[config.mk]
export PLATFORM = asap7
export DESIGN_NAME = stage2_sched
export DESIGN_NICKNAME = d
export VERILOG_FILES = /design/src/rtl/stage2_sched_pkg.sv /design/src/rtl/stage2_rr_arb.sv /design/src/rtl/stage2_sched.sv
export SDC_FILE = /design/constraint.sdc
export NUM_CORES = 1
export LEC_CHECK = 0
export BUFFER_PORTS_ARGS = -buffer_cell BUFx3_ASAP7_75t_R
export CAP_MARGIN = 10
export CORE_MARGIN = 0.75
export CORE_UTILIZATION = 50
export CORNER = WC
export CTS_CLUSTER_SIZE = 30
export DETAILED_ROUTE_END_ITERATION = 12
export GPL_TIMING_DRIVEN = 0
export PLACE_DENSITY_LB_ADDON = 0.3
export SYNTH_ARGS = -nofsm -noshare
export SYNTH_HDL_FRONTEND = slang
export SYNTH_SLANG_ARGS = --single-unit
[constraint.sdc]
# times in ps, capacitances in fF
create_clock -name clk -period 5960 [get_ports clk]
set_clock_uncertainty 15 [all_clocks]
set_input_delay 894 -clock clk [delete_from_list [all_inputs] [get_ports clk]]
set_output_delay 894 -clock clk [all_outputs]
set_load 1 [all_outputs]
[src/rtl/stage2_sched_pkg.sv]
// Shared definitions for the stage-2 front-end scheduler and the stage2_hash-level top.
package stage2_sched_pkg;

  localparam int unsigned HW_DEF       = 10;
  localparam int unsigned DW_DEF       = 64;
  localparam int unsigned PIPE_LAT_DEF = 3;
  localparam int unsigned INS_GAP_DEF  = 2;

  typedef enum logic [1:0] {
    ST_RUN   = 2'd0,
    ST_DRAIN = 2'd1,
    ST_CLEAR = 2'd2,
    ST_DONE  = 2'd3
  } sched_state_t;

endpackage

[src/rtl/stage2_rr_arb.sv]
// Two-requester round-robin arbiter; grants are combinational, the priority pointer is registered.
module stage2_rr_arb (
  input  logic clk,
  input  logic rst,
  input  logic en,
  input  logic req_a,
  input  logic req_b,
  output logic gnt_a_c,
  output logic gnt_b_c
);

  logic prio_a;

  always_comb begin
    gnt_a_c = en & req_a & (~req_b | prio_a);
    gnt_b_c = en & req_b & (~req_a | ~prio_a);
  end

  // Pointer moves only on a real grant; after reset requester a wins a tie.
  always_ff @(posedge clk or posedge rst) begin
    if (rst) begin
      prio_a <= 1'b1;
    end else if (gnt_a_c) begin
      prio_a <= 1'b0;
    end else if (gnt_b_c) begin
      prio_a <= 1'b1;
    end
  end

endmodule

[src/rtl/stage2_sched.sv]
// Stage-2 front end: round-robin issue of insert/search ops with an insert hazard gap,
// tagged search results and a drain-then-clear table sequence.
module stage2_sched
  import stage2_sched_pkg::*;
#(
  parameter int unsigned HW       = HW_DEF,
  parameter int unsigned DW       = DW_DEF,
  parameter int unsigned INS_GAP  = INS_GAP_DEF,
  parameter int unsigned PIPE_LAT = PIPE_LAT_DEF
) (
  input  logic          clk,
  input  logic          rst,
  input  logic          ins_valid_i,
  output logic          ins_ready_o,
  input  logic [DW-1:0] ins_key_i,
  input  logic [DW-1:0] ins_lat_i,
  input  logic          srch_valid_i,
  output logic          srch_ready_o,
  input  logic [DW-1:0] srch_key_i,
  output logic          s2_insert_o,
  output logic [DW-1:0] s2_insert_data_o,
  output logic [DW-1:0] s2_insert_latency_o,
  output logic          s2_search_o,
  output logic [DW-1:0] s2_search_data_o,
  input  logic          s2_insert_end_i,
  input  logic          s2_search_end_i,
  input  logic [DW-1:0] s2_search_freq_i,
  input  logic [DW-1:0] s2_search_latency_i,
  output logic          rsp_valid_o,
  output logic [DW-1:0] rsp_key_o,
  output logic [DW-1:0] rsp_freq_o,
  output logic [DW-1:0] rsp_latency_o,
  input  logic          clear_i,
  output logic          clr_we_o,
  output logic [HW-1:0] clr_addr_o,
  output logic          clear_done_o,
  output logic          busy_o
);

  localparam int unsigned GW = $clog2(INS_GAP + 2);
  localparam int unsigned PW = $clog2(PIPE_LAT + 2);
  localparam logic [HW-1:0] ADDR_LAST = '1;

  sched_state_t         state;
  logic [GW-1:0]        gap_cnt;
  logic [PW-1:0]        pipe_cnt;
  logic [PW-1:0]        pipe_nxt;
  logic [2:0][DW-1:0]   key_dly;
  logic                 arb_en;
  logic                 ins_go;
  logic                 srch_go;
  logic                 inflight;

  // Issue is allowed only in RUN, outside the insert gap, and never in the clear-request cycle.
  assign arb_en = (state == ST_RUN) && (gap_cnt == '0) && !clear_i;

  stage2_rr_arb u_arb (
    .clk     (clk),
    .rst     (rst),
    .en      (arb_en),
    .req_a   (ins_valid_i),
    .req_b   (srch_valid_i),
    .gnt_a_c (ins_go),
    .gnt_b_c (srch_go)
  );

  assign ins_ready_o  = ins_go;
  assign srch_ready_o = srch_go;

  always_comb begin
    pipe_nxt = pipe_cnt;
    if (ins_go || srch_go) begin
      pipe_nxt = PW'(PIPE_LAT);
    end else if (pipe_cnt != '0) begin
      pipe_nxt = pipe_cnt - PW'(1);
    end
    inflight = (pipe_nxt != '0) | s2_insert_end_i | s2_search_end_i;
  end

  // Issue registers, insert gap, drain counter, search key delay line and result capture.
  always_ff @(posedge clk or posedge rst) begin
    if (rst) begin
      s2_insert_o         <= 1'b0;
      s2_insert_data_o    <= '0;
      s2_insert_latency_o <= '0;
      s2_search_o         <= 1'b0;
      s2_search_data_o    <= '0;
      gap_cnt             <= '0;
      pipe_cnt            <= '0;
      key_dly             <= '0;
      rsp_valid_o         <= 1'b0;
      rsp_key_o           <= '0;
      rsp_freq_o          <= '0;
      rsp_latency_o       <= '0;
    end else begin
      s2_insert_o <= ins_go;
      s2_search_o <= srch_go;
      if (ins_go) begin
        s2_insert_data_o    <= ins_key_i;
        s2_insert_latency_o <= ins_lat_i;
      end
      if (srch_go) begin
        s2_search_data_o <= srch_key_i;
      end
      if (ins_go) begin
        gap_cnt <= GW'(INS_GAP);
      end else if (gap_cnt != '0) begin
        gap_cnt <= gap_cnt - GW'(1);
      end
      pipe_cnt    <= pipe_nxt;
      key_dly     <= {key_dly[1], key_dly[0], (srch_go ? srch_key_i : DW'(0))};
      rsp_valid_o <= s2_search_end_i;
      if (s2_search_end_i) begin
        rsp_key_o     <= key_dly[2];
        rsp_freq_o    <= s2_search_freq_i;
        rsp_latency_o <= s2_search_latency_i;
      end
    end
  end

  // Control FSM: RUN -> DRAIN -> CLEAR (one write per address) -> DONE -> RUN.
  always_ff @(posedge clk or posedge rst) begin
    if (rst) begin
      state        <= ST_RUN;
      clr_we_o     <= 1'b0;
      clr_addr_o   <= '0;
      clear_done_o <= 1'b0;
      busy_o       <= 1'b0;
    end else begin
      case (state)
        ST_RUN: begin
          if (clear_i) begin
            state  <= ST_DRAIN;
            busy_o <= 1'b1;
          end else begin
            busy_o <= inflight;
          end
        end
        ST_DRAIN: begin
          busy_o <= 1'b1;
          if (pipe_cnt == '0) begin
            state      <= ST_CLEAR;
            clr_we_o   <= 1'b1;
            clr_addr_o <= '0;
          end
        end
        ST_CLEAR: begin
          if (clr_addr_o == ADDR_LAST) begin
            state        <= ST_DONE;
            clr_we_o     <= 1'b0;
            clr_addr_o   <= '0;
            clear_done_o <= 1'b1;
            busy_o       <= inflight;
          end else begin
            clr_addr_o <= clr_addr_o + HW'(1);
            busy_o     <= 1'b1;
          end
        end
        ST_DONE: begin
          state        <= ST_RUN;
          clear_done_o <= 1'b0;
          busy_o       <= inflight;
        end
        default: begin
          state    <= ST_RUN;
          clr_we_o <= 1'b0;
          busy_o   <= 1'b0;
        end
      endcase
    end
  end

endmodule

[asap7_excerpts/config.mk]
# From asap7/config.mk (excerpt)
# The design's config.mk overrides what is set with ?=.
export DONT_USE_CELLS          = *x1p*_ASAP7* *xp*_ASAP7*
export DONT_USE_CELLS          += SDF* ICG*
export IO_PLACER_H             ?= M4
export IO_PLACER_V             ?= M5
export PLACE_DENSITY ?= 0.60
export MIN_ROUTING_LAYER       ?= M2
export MIN_CLK_ROUTING_LAYER   ?= M4
export MAX_ROUTING_LAYER       ?= M7
[asap7_excerpts/tech.lef]
# From asap7/lef/asap7_tech_1x_201209.lef (excerpt)
LAYER M1
  TYPE ROUTING ;
  DIRECTION VERTICAL ;
  PITCH 0.036 ;
  WIDTH 0.018 ;
END M1
LAYER M2
  TYPE ROUTING ;
  DIRECTION HORIZONTAL ;
  WIDTH 0.018 ;
  PITCH 0.045 0.036 ;
END M2
LAYER M3
  TYPE ROUTING ;
  DIRECTION VERTICAL ;
  PITCH 0.036 ;
  WIDTH 0.018 ;
END M3
LAYER M4
  TYPE ROUTING ;
  DIRECTION HORIZONTAL ;
  PITCH 0.048 ;
  WIDTH 0.024 ;
END M4
LAYER M5
  TYPE ROUTING ;
  DIRECTION VERTICAL ;
  PITCH 0.048 ;
  WIDTH 0.024 ;
END M5
LAYER M6
  TYPE ROUTING ;
  DIRECTION HORIZONTAL ;
  PITCH 0.064 ;
  WIDTH 0.032 ;
END M6
LAYER M7
  TYPE ROUTING ;
  DIRECTION VERTICAL ;
  PITCH 0.064 ;
  WIDTH 0.032 ;
  TYPE ROUTING ;
  DIRECTION VERTICAL ;
END M7
# From asap7/lef/asap7sc7p5t_28_R_1x_220121a.lef (excerpt)
SITE asap7sc7p5t
  CLASS CORE ;
  SIZE 0.054 BY 0.270 ;
END asap7sc7p5t
[asap7_excerpts/setRC.tcl]
# From asap7/setRC.tcl (excerpt)
# Resistance in kohm and capacitance in fF, per um of wire. Final timing uses extracted values instead.
set_layer_rc -layer M2 -resistance 4.62311E-02 -capacitance 1.84542E-01
set_layer_rc -layer M3 -resistance 3.63251E-02 -capacitance 1.53955E-01
set_layer_rc -layer M4 -resistance 2.03083E-02 -capacitance 1.89434E-01
set_layer_rc -layer M5 -resistance 1.93005E-02 -capacitance 1.71593E-01
set_layer_rc -layer M6 -resistance 1.18619E-02 -capacitance 1.76146E-01
set_layer_rc -layer M7 -resistance 1.25311E-02 -capacitance 1.47030E-01
set_wire_rc -signal -resistance 3.23151E-02 -capacitance 1.73323E-01
set_wire_rc -clock -resistance 5.13971E-02 -capacitance 1.44549E-01
[asap7_excerpts/cells.lib]
/* An excerpt, not the whole library; the values are those that the flow read. It holds, for a
   selection of cell families, the type with the most total area after synthesis. Some cells of the
   worst setup path after synthesis are included. Some of that path's arcs have their delay table,
   with only the index points near the path's slews and loads. The other tables are samples, cut to
   their first index points. All files have the units and conditions of the first. Everything else
   is left out. */
/* asap7/lib/NLDM/asap7sc7p5t_INVBUF_RVT_SS_nldm_220122.lib.gz */
library (asap7sc7p5t_INVBUF_RVT_SS_nldm_211120) {
  delay_model : table_lookup;
  capacitive_load_unit (1,ff);
  leakage_power_unit : "1pW";
  time_unit : "1ps";
  voltage_unit : "1V";
  input_threshold_pct_fall : 50;
  input_threshold_pct_rise : 50;
  nom_temperature : 100;
  nom_voltage : 0.63;
  output_threshold_pct_fall : 50;
  output_threshold_pct_rise : 50;
  slew_lower_threshold_pct_fall : 10;
  slew_lower_threshold_pct_rise : 10;
  slew_upper_threshold_pct_fall : 90;
  slew_upper_threshold_pct_rise : 90;
  operating_conditions (PVT_0P63V_100C) {
    process : 1;
    temperature : 100;
    voltage : 0.63;
  }
  lu_table_template (delay_template_7x7_x1) {
    variable_1 : input_net_transition;
    variable_2 : total_output_net_capacitance;
  }
  cell (BUFx3_ASAP7_75t_R) {
    area : 0.08748;
    pin (Y) {
      direction : output;
      function : "A";
      timing () {
        related_pin : "A";
        timing_sense : positive_unate;
        timing_type : combinational;
        cell_fall (delay_template_7x7_x1) {
          index_1 ("20, 40");
          index_2 ("5.76, 11.52");
          values ( \
            "39.1304, 49.1311", \
            "46.0787, 56.0753" \
          );
        }
      }
    }
    pin (A) {
      direction : input;
      capacitance : 0.587707;
    }
  }
  cell (INVx1_ASAP7_75t_R) {
    area : 0.04374;
    leakage_power () {
      value : 707.158;
    }
    pin (Y) {
      direction : output;
      function : "!A";
      timing () {
        related_pin : "A";
        timing_sense : negative_unate;
        timing_type : combinational;
        cell_rise (delay_template_7x7_x1) {
          index_1 ("5, 10, 20");
          index_2 ("0.72, 1.44");
          values ( \
            "9.93603, 14.6233", \
            "11.7055, 16.4251", \
            "15.21, 20.0288" \
          );
        }
      }
    }
    pin (A) {
      direction : input;
      capacitance : 0.578766;
    }
  }
  cell (INVx2_ASAP7_75t_R) {
    area : 0.05832;
    pin (Y) {
      direction : output;
      function : "!A";
      timing () {
        related_pin : "A";
        timing_sense : negative_unate;
        timing_type : combinational;
        cell_rise (delay_template_7x7_x1) {
          index_1 ("20, 40, 80");
          index_2 ("1.44, 2.88, 5.76");
          values ( \
            "14.43, 19.3887, 28.6687", \
            "19.1038, 26.0429, 36.1645", \
            "25.2373, 34.8508, 49.1032" \
          );
        }
      }
    }
    pin (A) {
      direction : input;
      capacitance : 1.10936;
    }
  }
}
/* asap7/lib/NLDM/asap7sc7p5t_OA_RVT_SS_nldm_211120.lib.gz */
library (asap7sc7p5t_OA_RVT_SS_nldm_211120) {
  cell (OA21x2_ASAP7_75t_R) {
    area : 0.10206;
    leakage_power () {
      value : 2495.68;
    }
    pin (Y) {
      direction : output;
      function : "(A1 * B) + (A2 * B)";
    }
    pin (A1) {
      direction : input;
      capacitance : 0.513005;
    }
    pin (A2) {
      direction : input;
      capacitance : 0.542924;
    }
    pin (B) {
      direction : input;
      capacitance : 0.531608;
    }
  }
}
/* asap7/lib/NLDM/asap7sc7p5t_SEQ_RVT_SS_nldm_220123.lib */
library (asap7sc7p5t_SEQ_RVT_SS_nldm_220123) {
  power_lut_template (passive_power_template_7x1) {
    variable_1 : input_transition_time;
  }
  cell (DFFASRHQNx1_ASAP7_75t_R) {
    area : 0.37908;
    leakage_power () {
      value : 4004.39;
    }
    pin (QN) {
      direction : output;
      function : "IQN";
    }
    pin (CLK) {
      direction : input;
      capacitance : 0.433982;
      internal_power () {
        when : "(!D * !RESETN * !SETN * !QN)";
        rise_power (passive_power_template_7x1) {
          index_1 ("5, 10, 20");
          values ( \
            "0.212268, 0.210696, 0.208206" \
          );
        }
      }
    }
    pin (D) {
      direction : input;
      capacitance : 0.527811;
    }
    pin (RESETN) {
      direction : input;
      capacitance : 0.704025;
    }
    pin (SETN) {
      direction : input;
      capacitance : 1.02641;
    }
    ff (IQN,IQNN) {
      clear : "!SETN";
      clocked_on : "CLK";
      next_state : "!D";
      preset : "!RESETN";
    }
  }
}
/* asap7/lib/NLDM/asap7sc7p5t_SIMPLE_RVT_SS_nldm_211120.lib.gz */
library (asap7sc7p5t_SIMPLE_RVT_SS_nldm_211120) {
  lu_table_template (delay_template_7x7_x1) {
    variable_1 : input_net_transition;
    variable_2 : total_output_net_capacitance;
  }
  cell (AND5x1_ASAP7_75t_R) {
    area : 0.11664;
    pin (Y) {
      direction : output;
      function : "(A * B * C * D * E)";
      timing () {
        related_pin : "C";
        timing_sense : positive_unate;
        timing_type : combinational;
        cell_rise (delay_template_7x7_x1) {
          index_1 ("20, 40");
          index_2 ("5.76, 11.52");
          values ( \
            "92.8636, 130.635", \
            "96.7842, 134.551" \
          );
        }
      }
    }
    pin (A) {
      direction : input;
      capacitance : 0.481024;
    }
    pin (B) {
      direction : input;
      capacitance : 0.433086;
    }
    pin (C) {
      direction : input;
      capacitance : 0.431762;
    }
    pin (D) {
      direction : input;
      capacitance : 0.431474;
    }
    pin (E) {
      direction : input;
      capacitance : 0.469494;
    }
  }
  cell (NAND2x1_ASAP7_75t_R) {
    area : 0.08748;
    leakage_power () {
      value : 1019.9;
    }
    pin (Y) {
      direction : output;
      function : "(!A) + (!B)";
      timing () {
        related_pin : "A";
        timing_sense : negative_unate;
        timing_type : combinational;
        cell_fall (delay_template_7x7_x1) {
          index_1 ("40, 80");
          index_2 ("0.72, 1.44, 2.88, 5.76");
          values ( \
            "18.3263, 22.4295, 29.7093, 42.6", \
            "23.3257, 28.7459, 37.6811, 52.6073" \
          );
        }
      }
    }
    pin (A) {
      direction : input;
      capacitance : 0.924899;
    }
    pin (B) {
      direction : input;
      capacitance : 0.924444;
    }
  }
}
* Yosys cells after proc, flatten, opt, wreduce, memory -nomap -nowiden
Index checks and enable logic that the tools add are counted.
Word-level totals: flip-flop bits (word level) 600, latch bits 0, bits in writable memories 0, bits in read-only memories 0, output and inout bits 402, word-level logic and storage cells 81, memories kept 0
Cells by class: $add $sub $neg 3, $mul 0, divide/modulo/power cells 0, $lt $le $gt $ge 0, equality and inequality tests 7, shift-type cells 0, muxes and demuxes 22, bitwise logic cells 11, reductions and logical operators 18
Operator list (number):
- $mux W64 | 1
- $mux W10 | 2
- $pmux W10 S2 | 1
- $add A10 B1 Y10 const B | 1
- $eq A10 B10 Y1 const B | 1
- $mux W2 | 5
- $reduce_bool A2 Y1 | 5
- $pmux W2 S4 | 1
- $mux W1 | 7
- $mux W3 | 2
- $ne A2 B2 Y1 const B | 3
- $reduce_and A3 Y1 | 2
- $reduce_bool A3 Y1 | 2
- $and A1 B1 Y1 | 4
- $eq A2 B2 Y1 const B | 2
- $logic_not A2 Y1 | 2
- $or A1 B1 Y1 | 4
- $pmux W1 S2 | 2
- $pmux W1 S4 | 1
- $reduce_and A2 Y1 | 2
- $logic_not A3 Y1 | 1
- $not A1 Y1 | 3
- $sub A3 B1 Y3 const B | 1
- $eq A2 B1 Y1 const B | 1
- other kinds (4) | 5

* Longest topological paths before layout
depth in word-level cells 12, mapped depth 6

* Cells and area by module
A second synthesis with hierarchy kept.
Unflattened totals: cell total of the unflattened synthesis 2324, area total of the unflattened synthesis 351.393 um^2
Modules (own cells, without submodules):
- stage2_sched | times used 1, cells each 2314, area an instance 350.284 um^2
- stage2_rr_arb | times used 1, cells each 10, area an instance 1.108 um^2

* Worst setup path before layout
Ideal clock, no wire load.
kind input to output, from in clear_i, to out srch_ready_o, data arrival time 1067.4 ps, data required time 5051.0 ps, setup slack 3983.6 ps, cell stages on the path 5, path through INVx1 -> AND5x1 -> NAND2x1 -> BUFx3 -> INVx2
Between the ends: word-level cells in the longest chain between the ends 4
RTL lines:
- start: declaration | line stage2_sched.sv:33 | input logic clear_i,
- $logic_not A1 Y1 | line stage2_sched.sv:55 | assign arb_en = (state == ST_RUN) && (gap_cnt == '0) && !clear_i;
- $logic_and A1 B1 Y1 | line stage2_sched.sv:55
- $and A1 B1 Y1 (2 in a row) | line stage2_rr_arb.sv:16 | gnt_b_c = en & req_b & (~req_a | ~prio_a);
- end: declaration | line stage2_sched.sv:18 | output logic srch_ready_o,
No other way between the ends.

* Worst setup path in the final report
Ends and elaborated chain as after synthesis.

* Cells and area after synthesis, for the excerpt's cell types
Instances and area:
- DFFASRHQNx1 | number 600, area 227.448 um^2
- OA21x2 | number 386, area 39.395 um^2
- INVx1 | number 665, area 29.087 um^2
- NAND2x1 | number 200, area 17.496 um^2
- BUFx3 | number 14, area 1.225 um^2
- AND5x1 | number 1, area 0.117 um^2
- INVx2 | number 1, area 0.058 um^2
- types not in the excerpt (23) | number 424, area 36.727 um^2
- total | number 2291, area 351.553 um^2

* Cell delays on the worst setup path before layout
Ideal clock, no wire load.
Start of the path: kind input to output, input arrival 894.0 ps
Arcs:
- INVx1 | pins A -> Y, edges fall -> rise, input transition 0.0 ps, fanout 2, load 1.34 fF, cell delay 12.2 ps, output arrival 906.2 ps
- AND5x1 | pins C -> Y, edges rise -> rise, input transition 22.6 ps, fanout 4, load 2.61 fF, cell delay 72.7 ps, output arrival 978.9 ps
- NAND2x1 | pins A -> Y, edges rise -> fall, input transition 52.5 ps, fanout 3, load 1.60 fF, cell delay 25.3 ps, output arrival 1004.2 ps
- BUFx3 | pins A -> Y, edges fall -> fall, input transition 26.0 ps, fanout 10, load 5.82 fF, cell delay 41.3 ps, output arrival 1045.5 ps
- INVx2 | pins A -> Y, edges fall -> rise, input transition 26.7 ps, fanout 5, load 2.98 fF, cell delay 22.0 ps, output arrival 1067.4 ps
At the end point: data arrival time 1067.4 ps, data required time 5051.0 ps, setup slack 3983.6 ps

==> flow_summary.ini <==
[detailed_routing]
avgViaCountPerCell = 6.21
first_pass_iters = 4
drt_first_iter_violations = 506
ant_nets = 0
vias = 24500
wl_um = 8440
routedWlPerCell_um = 2.14
drc = 0

[worst_setup_path]
cpMostUsedCell = BUFx3
path_max_fanout = 10
max_stage_delay_ps = 79
arrival_ps = 1160
rr_worst_depth = 6
r2r_slack_ps = 5482
cp.required_ps = 5051
worstSetupPathType = in2out
cp_slowest_cell = AND5x1
crit_chain = BUFx3 -> INVx1 -> AND5x1 -> NAND2x1 -> BUFx3 -> INVx2 -> BUFx3
worstSetupStartpointType = input pin
cp-end-kind = primary output

[synthesis]
synthTopCellsByCount = INVx1 (665), DFFASRHQNx1 (600), OA21x2 (386), NAND2x1 (200), AO21x1 (197)
ys_warn_count = 1
yosysSeqAreaShare_pct = 64.7
netlist_instances = 2291
async_reset_ff_share_pct = 100
yosysTopAreaCell = DFFASRHQNx1
ys_ff_latch = 600
synth_area_leaders = DFFASRHQNx1 (65%), OA21x2 (11%), INVx1 (8.3%)
synth.most_common_cell = INVx1
synth_area_um2 = 352
yosys.cell_types.count = 30
syn_area_per_cell_um2 = 0.153
yosysTopAreaCellShare_pct = 64.7
ys.flop_type = DFFASRHQNx1

[min_path]
whs_path_depth = 1
hp-class = reg2reg

[power]
p_leak_nw = 5070
power_density_mw_per_mm2 = 340
peakVddDrop_v = 0.000251
power.total_uw = 159

[placement]
pre_cts_slack_ps = 3889
io_buffers = 728
place_congestion = 0.598
dpl.cell_count = 3878
dp_hpwl_um = 6770

[cells_and_area]
diodes = 0
instances_no_fill = 3942
nNetsFinal = 3999
synthToLayoutAreaGrowth_pct = 33.2
drive_gt1_share_pct = 36.0
fill_cells = 3559

[global_routing]
grt_pass1_wl_um = 12800
grt_pass1_vias = 22600
grt_overflow_total = 0
grt_usage_pct = 12.8
grt_max_degree = 40

[clock_tree]
clock_latency_ps = 136
tritoncts = built
cts_setup_buffers = 0
cts-root-buf = BUFx8
htree_levels = 2
cts_buffers = 35
clkSlewWorstSetupHoldPaths_ps = 25
cts_max_path_buffers = 3
cts_hold_buf = 0
cts.sinks = 600
ctsResizeCount = 0

[floorplan]
die_h_um = 28.0
die_w_um = 28.0
core_area_um2 = 693
io_pins = 729
fp-row-count = 97
dieArea_um2 = 785
start_util_pct = 50.7

[sta]
tightest_slew_ps = 108
setup_viol = 0
slew_headroom_pct = 66.4
tns_ps = 0
min_period_ps = 2069
rsz0062_at_grt = false
drv_slew = 0
period_share_pct = 34.7
hold_viol_final = 0
setup_slack_ps = 3891
max_freq_ghz = 0.483

[flow_run]
maxCapViolations = 0

[run_status]
status = complete, no violations
[layout by cell type (no fill, tap or decap), drive strengths merged, types with 3 or more instances in the layout]
cell type	count
OAI21	8
OR4	5
NOR2	4
AOI21	3
OA21	386
NAND2	200
AO21	198
OR3	7
AND2	3
TIEHI	600
DFFASRHQN	600
INV	679
BUF	920
AND3	71
[worst max-delay path: cells and delay by family]
family        cells  cell delay, ps
simple gates      2             110
buf+inv           5             153
[layout make-up]
| type | instances | area (um2) | area share, % |
|---|---|---|---|
| flip-flops and latches | 600 | 227 | 48.6 |
| repair buffers | 745 | 69.1 | 14.7 |
| well taps | 243 | 7.09 | 1.51 |
| multi-input cells | 900 | 85.6 | 18.3 |
| tie cells | 600 | 26.2 | 5.60 |
| inverters | 666 | 29.2 | 6.23 |
| clock buffers | 51 | 13.0 | 2.78 |
| clock inverters | 13 | 1.44 | 0.308 |
| plain buffers | 124 | 9.32 | 1.99 |
[report_power, final]
part | internal, mW | total, mW | switching, mW
Combinational | 0.0108 | 0.0260 | 0.0117
Sequential | 0.0616 | 0.0635 | 0.000696
Clock | 0.0368 | 0.0698 | 0.0327
Total | 0.109 | 0.159 | 0.0451
[routing by layer]
layer	track usage (%)	routed length [um]	vias up
M1	-	-	8982
M5	4.70	534	10
M3	25.1	3950	1833
M4	7.61	1460	431
M2	26.3	2490	13200
M7	0	0	-
M6	0.0867	6	4
[registers in the layout, summed over array words and instances (netlist names), 2 cells and up]
name and flops:
key_dly 192, rsp_freq_o 64, rsp_key_o 64, rsp_latency_o 64
s2_insert_data_o 64, s2_insert_latency_o 64, s2_search_data_o 64, clr_addr_o 10
pipe_cnt 3, gap_cnt 2, state 2
[cell families after synthesis]
kind of cell / after synthesis / share of synthesized area, %
simple gates: 299 / 7.61
buf+inv: 790 / 10.9
compound gates: 601 / 16.7
flops: 600 / 64.7
other cells: 1 / 0.0124
[stage by stage]
step | hold slack (ps) | utilization [%] | cell area, um2
global placement | 52.2 | 64.7 | 449
floorplan | 52.2 | - | 378
CTS | 38.2 | 67.6 | 468
finish | 37.9 | 67.6 | 468
global route | 40.9 | 67.6 | 468
detailed placement | 52.6 | 65.5 | 454
[final timing paths]
path / from / to
worst max-delay path: clear_i / srch_ready_o
worst min-delay path: key_dly[31] / key_dly[95]
worst max register to register: gap_cnt[1] / s2_insert_latency_o[12]
worst min register to register: key_dly[31] / key_dly[95]
max in group asynchronous: rst / s2_search_data_o[51]
min in group asynchronous: rst / rsp_freq_o[55]
Power figures use the tool's default switching activity.
